[config.mk]
export PLATFORM = asap7
export DESIGN_NAME = dispense_step_ctrl
export DESIGN_NICKNAME = d
export VERILOG_FILES = /design/src/rtl/dispense_pkg.sv /design/src/rtl/step_timer.sv /design/src/rtl/dispense_step_ctrl.sv
export SDC_FILE = /design/constraint.sdc
export NUM_CORES = 1
export LEC_CHECK = 0
export BUFFER_PORTS_ARGS = -buffer_cell BUFx2_ASAP7_75t_R
export CAP_MARGIN = 15
export CORE_MARGIN = 1.2
export CORE_UTILIZATION = 40
export CORNER = TC
export DETAILED_ROUTE_END_ITERATION = 6
export GPL_TIMING_DRIVEN = 0
export PLACE_DENSITY_LB_ADDON = 0.1
export SKIP_CTS_REPAIR_TIMING = 1
export SLEW_MARGIN = 10
export SYNTH_ARGS = -nofsm -noshare
export SYNTH_HDL_FRONTEND = slang
export SYNTH_HIERARCHICAL = 1
export SYNTH_MINIMUM_KEEP_SIZE = 0
export SYNTH_SLANG_ARGS = --single-unit
[constraint.sdc]
# times in ps, capacitances in fF
create_clock -name clk_x1 -period 510 [get_ports clk_x1]
set_input_delay 153 -clock clk_x1 [delete_from_list [all_inputs] [get_ports clk_x1]]
set_output_delay 153 -clock clk_x1 [all_outputs]
set_load 5 [all_outputs]
[src/rtl/dispense_pkg.sv]
// Shared types and sizing helpers for the multi-channel stepper dispense controller.
package dispense_pkg;

    typedef enum logic [2:0] {
        IDLE,
        SETTLE,
        STEP_HI,
        STEP_LO,
        DONE
    } state_t;

    function automatic int per_cyc(input int clk_hz, input int step_hz);
        return clk_hz / step_hz;
    endfunction

    // Bits needed to hold values 0..max_count-1, never less than one.
    function automatic int cnt_w(input int max_count);
        return (max_count > 1) ? $clog2(max_count) : 1;
    endfunction

    function automatic int max2(input int a, input int b);
        return (a > b) ? a : b;
    endfunction

endpackage

[src/rtl/step_timer.sv]
// Loadable down-counter; tc is high while the count sits at zero.
module step_timer #(
    parameter int W = 8
) (
    input  logic         clk,
    input  logic         rst,
    input  logic         load,
    input  logic [W-1:0] load_val,
    output logic         tc
);

    logic [W-1:0] count;

    // NOTE: sequential state uses non-blocking assignments only.
    always_ff @(posedge clk or posedge rst) begin
        if (rst) begin
            count <= '0;
        end else if (load) begin
            count <= load_val;
        end else if (count != '0) begin
            count <= count - 1'b1;
        end
    end

    assign tc = (count == '0);

endmodule

[src/rtl/dispense_step_ctrl.sv]
// Multi-channel stepper dispense controller: command in, timed step/dir/en out.
// Optional build macro DISP_RAMP_EN doubles the period of the first/last steps of each unit.
module dispense_step_ctrl
    import dispense_pkg::*;
#(
    parameter int CLK_HZ         = 12000000,
    parameter int STEP_HZ        = 500,
    parameter int PULSE_CYC      = 24,
    parameter int SETTLE_CYC     = 120,
    parameter int NUM_CH         = 4,
    parameter int AMT_W          = 3,
    parameter int STEPS_PER_UNIT = 200
) (
    input  logic                      clk_x1,
    input  logic                      rst,
    input  logic                      cmd_valid,
    output logic                      cmd_ready,
    input  logic [$clog2(NUM_CH)-1:0] cmd_ch,
    input  logic [AMT_W-1:0]          cmd_amt,
    input  logic                      cmd_dir,
    input  logic                      abort,
    output logic [NUM_CH-1:0]         step,
    output logic [NUM_CH-1:0]         dir,
    output logic [NUM_CH-1:0]         en,
    output logic                      busy,
    output logic [AMT_W-1:0]          units_done,
    output logic                      done,
    output logic                      aborted
);

    localparam int PER_CYC = per_cyc(CLK_HZ, STEP_HZ);
    localparam int CH_W    = $clog2(NUM_CH);
    localparam int TMR_W   = cnt_w(max2(SETTLE_CYC, 2 * PER_CYC));
    localparam int SPU_W   = cnt_w(STEPS_PER_UNIT);

    localparam logic [TMR_W-1:0] SETTLE_LD  = TMR_W'(SETTLE_CYC - 1);
    localparam logic [TMR_W-1:0] HI_LD      = TMR_W'(PULSE_CYC - 1);
    localparam logic [TMR_W-1:0] LO_LD      = TMR_W'(PER_CYC - PULSE_CYC - 1);
    localparam logic [TMR_W-1:0] LO_RAMP_LD = TMR_W'(2 * PER_CYC - PULSE_CYC - 1);
    localparam logic [SPU_W-1:0] SPU_LAST   = SPU_W'(STEPS_PER_UNIT - 1);

    state_t            state, state_next;
    logic [CH_W-1:0]   ch_q;
    logic [AMT_W-1:0]  amt_q;
    logic [SPU_W-1:0]  step_cnt;
    logic [NUM_CH-1:0] dir_q;
    logic              aborted_q;

    logic              tmr_load;
    logic [TMR_W-1:0]  tmr_val;
    logic              tmr_tc;

    logic accept, ch_ok, do_abort, unit_last, cmd_last, lo_ramp;

    assign accept    = cmd_valid && (state == IDLE);
    assign ch_ok     = int'(cmd_ch) < NUM_CH;
    assign do_abort  = abort && (state inside {SETTLE, STEP_HI, STEP_LO});
    assign unit_last = (step_cnt == SPU_LAST);
    assign cmd_last  = unit_last && ((units_done + AMT_W'(1)) == amt_q);

`ifdef DISP_RAMP_EN
    localparam int RAMP_N = (STEPS_PER_UNIT < 4) ? STEPS_PER_UNIT : 4;
    // step_cnt is the index of the step whose high phase is just ending.
    assign lo_ramp = (int'(step_cnt) < RAMP_N) ||
                     (int'(step_cnt) >= STEPS_PER_UNIT - RAMP_N);
`else
    assign lo_ramp = 1'b0;
`endif

    step_timer #(.W(TMR_W)) u_timer (
        .clk      (clk_x1),
        .rst      (rst),
        .load     (tmr_load),
        .load_val (tmr_val),
        .tc       (tmr_tc)
    );

    always_ff @(posedge clk_x1 or posedge rst) begin
        if (rst) begin
            state <= IDLE;
        end else begin
            state <= state_next;
        end
    end

    // NOTE: every always_comb output gets a default first so no path infers a latch.
    always_comb begin
        state_next = state;
        tmr_load   = 1'b0;
        tmr_val    = HI_LD;
        unique case (state)
            IDLE: begin
                if (accept && ch_ok) begin
                    if (cmd_amt == '0) begin
                        state_next = DONE;
                    end else begin
                        state_next = SETTLE;
                        tmr_load   = 1'b1;
                        tmr_val    = SETTLE_LD;
                    end
                end
            end
            SETTLE: begin
                if (do_abort) begin
                    state_next = IDLE;
                end else if (tmr_tc) begin
                    state_next = STEP_HI;
                    tmr_load   = 1'b1;
                end
            end
            STEP_HI: begin
                if (do_abort) begin
                    state_next = IDLE;
                end else if (tmr_tc) begin
                    state_next = STEP_LO;
                    tmr_load   = 1'b1;
                    tmr_val    = lo_ramp ? LO_RAMP_LD : LO_LD;
                end
            end
            STEP_LO: begin
                if (do_abort) begin
                    state_next = IDLE;
                end else if (tmr_tc) begin
                    if (cmd_last) begin
                        state_next = DONE;
                    end else begin
                        state_next = STEP_HI;
                        tmr_load   = 1'b1;
                    end
                end
            end
            DONE:    state_next = IDLE;
            default: state_next = IDLE;
        endcase
    end

    // Pin outputs decode from state so an asynchronous reset drops step/en at once.
    always_comb begin
        step      = '0;
        en        = '0;
        busy      = (state != IDLE);
        cmd_ready = (state == IDLE);
        done      = (state == DONE);
        if (state inside {SETTLE, STEP_HI, STEP_LO}) begin
            en[ch_q] = 1'b1;
        end
        if (state == STEP_HI) begin
            step[ch_q] = 1'b1;
        end
    end

    assign dir     = dir_q;
    assign aborted = aborted_q;

    always_ff @(posedge clk_x1 or posedge rst) begin
        if (rst) begin
            ch_q       <= '0;
            amt_q      <= '0;
            dir_q      <= '0;
            step_cnt   <= '0;
            units_done <= '0;
            aborted_q  <= 1'b0;
        end else begin
            aborted_q <= 1'b0;
            if (accept) begin
                ch_q       <= cmd_ch;
                amt_q      <= cmd_amt;
                units_done <= '0;
                step_cnt   <= '0;
                if (!ch_ok) begin
                    aborted_q <= 1'b1;
                end else if (cmd_amt != '0) begin
                    dir_q[cmd_ch] <= cmd_dir;
                end
            end else if (do_abort) begin
                // Abort freezes the counters, so a coincident completion is dropped.
                aborted_q <= 1'b1;
            end else if ((state == STEP_LO) && tmr_tc) begin
                if (unit_last) begin
                    step_cnt   <= '0;
                    units_done <= units_done + AMT_W'(1);
                end else begin
                    step_cnt <= step_cnt + SPU_W'(1);
                end
            end
        end
    end

endmodule
* After elaboration in Yosys (flattened, before gate mapping)
Index checks and enable logic that the tools add are counted.
Operators by class: reduce and logical (&&, ||, !) cells 21, multiplexer cells 42, magnitude comparators 4, add/subtract/negate cells 3, equality and inequality tests 11
Operators with widths (number):
- 3-bit 2-to-1 mux | 13
- 16-bit 2-to-1 mux | 2
- 8-bit 2-to-1 mux | 4
- 15-bit 2-to-1 mux | 2
- 15-bit case mux with 2 select lines | 1
- 16-bit zero test | 1
- 16-bit nonzero test | 1
- 16-bit by 1-bit subtractor with 16-bit output (second input constant) | 1
- 7-bit 2-to-1 mux | 2
- 3-bit case mux with 4 select lines | 1
- 1-bit 2-to-1 mux | 11
- 3-bit inequality test (second input constant) | 3
- 3-bit nonzero test | 3
- 8-bit by 1-bit adder with 8-bit output (second input constant) | 1
- 8-bit == test (second input constant) | 1
- 4-bit 2-to-1 mux | 2
- 3-bit by 2-bit == test with 1-bit output (second input constant) | 2
- 1-bit logical AND | 6
- 3-bit zero test | 2
- 2-bit by 3-bit < comparator with 1-bit output (second input constant) | 2
- 2-bit nonzero test | 3
- 4-bit bitwise mux | 1
- 1-bit demux with 2-bit select | 2
- 2-bit by 1-bit greater-or-equal comparator with 1-bit output (second input constant) | 2
- 11 further kinds | 12
Storage, ports and cells: register bits after elaboration 40, bits of input ports 10, logic and storage cells 89

* Longest topological paths before layout
depth after elaboration 8, depth in mapped cells 12

* Cells and area by module
Netlist, hierarchy kept.
By module, submodules not included:
- dispense_step_ctrl | cells an instance 167, instances 1, area an instance 22.103 um2
- step_timer | cells an instance 101, instances 1, area an instance 15.119 um2

* Worst setup path after synthesis
Ideal clock, no wire load.
kind in2reg, from input port abort, to register u_timer.count[10], stages on the path 8, slack 107.7 ps, setup time 21.7 ps, path buffers 2, data required time 488.3 ps, arrival 380.6 ps, path through INVx1 > AND3x1 > AND2x2 > AO221x2 > BUFx3 > BUFx2 > OR3x1 > AND4x2
On the way: word-level cells in the longest chain between the ends 4
RTL lines:
- from (decl) | line dispense_step_ctrl.sv:21 | input logic abort,
- 1-bit logical AND (*) | line dispense_step_ctrl.sv:57 | assign do_abort = abort && (state inside {SETTLE, STEP_HI, STEP_LO});
- 1-bit 2-to-1 mux (on tied branches) | line dispense_step_ctrl.sv:104, dispense_step_ctrl.sv:121
- 1-bit case mux with 3 select lines (*) | line dispense_step_ctrl.sv:91 | unique case (state)
- via tmr_load | line dispense_step_ctrl.sv:49 | logic tmr_load;
- 16-bit 2-to-1 mux / 2-bit nonzero test (equally long branches)
- to (signal assigned) | line step_timer.sv:19 | count <= load_val;
- to (signal assigned) | line step_timer.sv:21 | count <= count - 1'b1;
- to (decl) | line step_timer.sv:12 | logic [W-1:0] count;
Mark *: on every way through the listed nets, which the timed path passes. The rest lies on a longest branch. A chain may end at the register's enable or synchronous reset.

* Final worst setup path
from register u_timer.count[0], to register u_timer.count[10]
On the way: word-level cells in the longest chain between the ends 5
RTL lines:
- 16-bit zero test (*) | line step_timer.sv:25 | assign tc = (count == '0);
- via tmr_tc | line dispense_step_ctrl.sv:51 | logic tmr_tc;
- 1-bit 2-to-1 mux (on tied branches) | line dispense_step_ctrl.sv:106, dispense_step_ctrl.sv:114, dispense_step_ctrl.sv:123
- 1-bit 2-to-1 mux (on tied branches) | line dispense_step_ctrl.sv:104, dispense_step_ctrl.sv:121
- 1-bit case mux with 3 select lines (*) | line dispense_step_ctrl.sv:91
- via tmr_load | line dispense_step_ctrl.sv:49
- 16-bit 2-to-1 mux / 2-bit nonzero test (equally long branches)
Mark *: on every way through the listed nets, which the timed path passes. The rest lies on a longest branch. The select of a mux whose other input is x is not followed.

==> flow_summary.toml <==
[outcome]
status = "finished, final reports clean"

[logic_synthesis]
yosysTopAreaCell = "DFFASRHQNx1"
synth-adder-area-share_pct = 0
async_reset_ff_share_pct = 100
syn-cell-area_um2 = 37.2
synth-simple-area-share_pct = 28.3
synth_comb_area_leader = "simple AND/OR/NAND/NOR gates"
yosys.cell_count.top_type = "DFFASRHQNx1"
synth_compound_area_share_pct = 17.1
syn_inst = 268
yosysWarnings = 33
synthTopCellsByArea = "DFFASRHQNx1 41%, AND3x1 6.6%, XNOR2x2 5.6%"
ys_ff_latch = 40
ys.flop_type = "DFFASRHQNx1"
synthDistinctLibCells = 37
yosysSeqAreaShare_pct = 40.7
ys_top_cells_by_count = "40 x DFFASRHQNx1, 28 x AND3x1, 28 x INVx1, 21 x AND2x2, 15 x NAND2x1"
synth-xor-area-share_pct = 6.93
avgSynthCellArea_um2 = 0.139
synth_top_area_share_pct = 40.7

[route]
drc = 0
post_drt_wl_per_cell_um = 1.72
dr_total_vias = 2656
dr.pass1.iters = 2
drtIter0Drc = 44
wirelength_um = 718
ant_nets = 0
via_per_inst = 6.35

[die]
io_pins = 29
dieWidth_um = 12.0
rows = 35
core-area_um2 = 90.3
start_util_pct = 41.2
dieArea_um2 = 145
die_y_um = 12.0

[power_and_ir_drop]
ir_worst_vdd_uv = 2150
cellLeakagePower_nw = 31.2
power_density_mw_per_mm2 = 9670
fin_total_pwr_mw = 0.425

[timing]
fin_skew_ps = 5.37
drv_slew = 0
timing.fmax_mhz = 2270
finalCriticalPeriod_ps = 440
worst_pin_slew_ps = 208
finalSetupTns_ps = 0
max-slew-margin-rel_pct = 34.9
setup_viol = 0
grt_setup_unrepaired = "false"
finalCritPeriodShare_pct = 86.4
hold_violations = 0
setup_ws_ps = 69.5

[place]
dp_hpwl_um = 537
place_ws_ps = 56.1
dp.cells = 411
io_buffers = 27
gp_congestion = 0.516

[cts]
clk_pin_slew_ps = 36
cts_sinks = 40
htreeDepth = 2
cts_buffers = 5
cts_tree = "done"
cts_root_buf = "BUFx2"
worstSkewPairLatency_ps = 54
ctsLongestPathBuffers = 2

[global_routing]
m3_usage_pct = 11.8
grt_use_total_pct = 6.24
grt_pass1_vias = 2472
overflow = 0
grt_max_degree = 25
m4_usage_pct = 2.14
grt_pass1_wl_um = 1200
busiest_layer = "M2"
use_m2_pct = 14.9

[setup_path]
required_ps = 546
start_kind = "register"
worstPathArrival_ps = 476
path_class = "reg2reg"
cp-end-kind = "register"
worstPathMaxFanout = 10

[layout]
drive_above_1_share_pct = 35.1
antennaDiodeCount = 0
areaGrowthSynthToFinish_pct = 17.9
utilization_pct = 48.6
fin_cells = 418
nets = 358

[run]
maxCapViolCount = 0

[worst_hold_path]
hold_path_class = "reg2reg"
-- critical path: stages (launching register included) --
cell	delay (ps)
DFFASRHQNx1	80
AND3x2	44
BUFx6f	26
NAND3x2	14
OR2x2	31
INVx1	29
AND2x2	38
AO221x2	40
BUFx3	27
BUFx2	33
OR3x1	21
AND4x2	35
-- per-layer routing --
| metal | wire length (µm) | vias to the layer above |
|---|---|---|
| M6 | 0 | 0 |
| M3 | 339 | 105 |
| M4 | 57 | 18 |
| M1 | - | 1028 |
| M2 | 305 | 1505 |
| M5 | 16 | 0 |
| M7 | 0 | - |
-- cells in the final DEF (no fill, tap or decap), types with 2 or more instances in the layout --
cell type    count
XNOR2x2         13
OR4x1            3
NOR2x1           9
AND4x2           5
AND4x1           4
INVx1           28
AO21x1          12
OA21x2          13
TIELOx1          6
XOR2x2           2
AO22x1           6
DFFASRHQNx1     40
OA211x2          9
AND5x1           3
BUFx3            3
NAND2x1         15
OR2x2            8
TIEHIx1         43
AND2x2          21
BUFx2           38
OR3x1           10
AOI21x1          5
AND3x1          28
AO32x1           2
BUFx6f           3
OAI21x1          7
-- registers in the layout, summed over array words and instances (netlist names) --
register,count
u_timer/count,16
step_cnt,8
dir,4
amt_q,3
state,3
units_done,3
ch_q,2
aborted,1
-- report_power, final --
group / switching (mW) / internal [mW] / total [mW] / leakage [nW]
Clock: 0.0295 / 0.0201 / 0.0496 / 0.716
Combinational: 0.109 / 0.118 / 0.226 / 24.0
Sequential: 0.0303 / 0.118 / 0.148 / 6.49
Total: 0.169 / 0.256 / 0.425 / 31.2
-- final cells by class --
| type | instances | area, µm² |
|---|---|---|
| sequential | 40 | 15.2 |
| tie | 49 | 2.14 |
| tap | 70 | 2.04 |
| clock buffer | 7 | 0.642 |
| buffer | 12 | 1.24 |
| timing repair buffer | 27 | 1.97 |
| multi-input combinational | 185 | 19.5 |
| fill | 524 | 46.4 |
| inverter | 28 | 1.22 |
-- cell families (layout without fill, tap and decap cells) --
group                  count (synthesis)  count (layout)
flip-flops                            40              40
other                                  3              49
XOR/XNOR                              16              16
AND/OR/NAND/NOR                      112             112
buffers and inverters                 40              74
AO/OA/AOI/OAI                         57              57
-- through the flow --
step	instance area, µm²	hold slack [ps]
4_1_cts	43.9	71.5
3_3_place_gp	43.2	72.6
6_report	43.9	70.9
5_1_grt	43.9	73.7
2_1_floorplan	39.2	69.9
3_5_place_dp	43.2	72.4
-- path summary, 6_finish.rpt --
check                      slack [ps]                             to                          from  cells past startpoint
setup / recovery                   70  u_timer/count[10]$_DFFE_PP0P_  u_timer/count[0]$_DFFE_PP0P_                     11
min in group asynchronous         129  u_timer/count[11]$_DFFE_PP0P_                           rst                      2
max in group asynchronous         325           state[1]$_DFFE_PP0P_                           rst                      2
hold reg to reg                    71           state[0]$_DFFE_PP0P_          state[0]$_DFFE_PP0P_                      2
setup reg to reg                   70  u_timer/count[10]$_DFFE_PP0P_  u_timer/count[0]$_DFFE_PP0P_                     11
hold / removal                     71           state[0]$_DFFE_PP0P_          state[0]$_DFFE_PP0P_                      2
No activity file was read; power rests on OpenSTA's default activity.
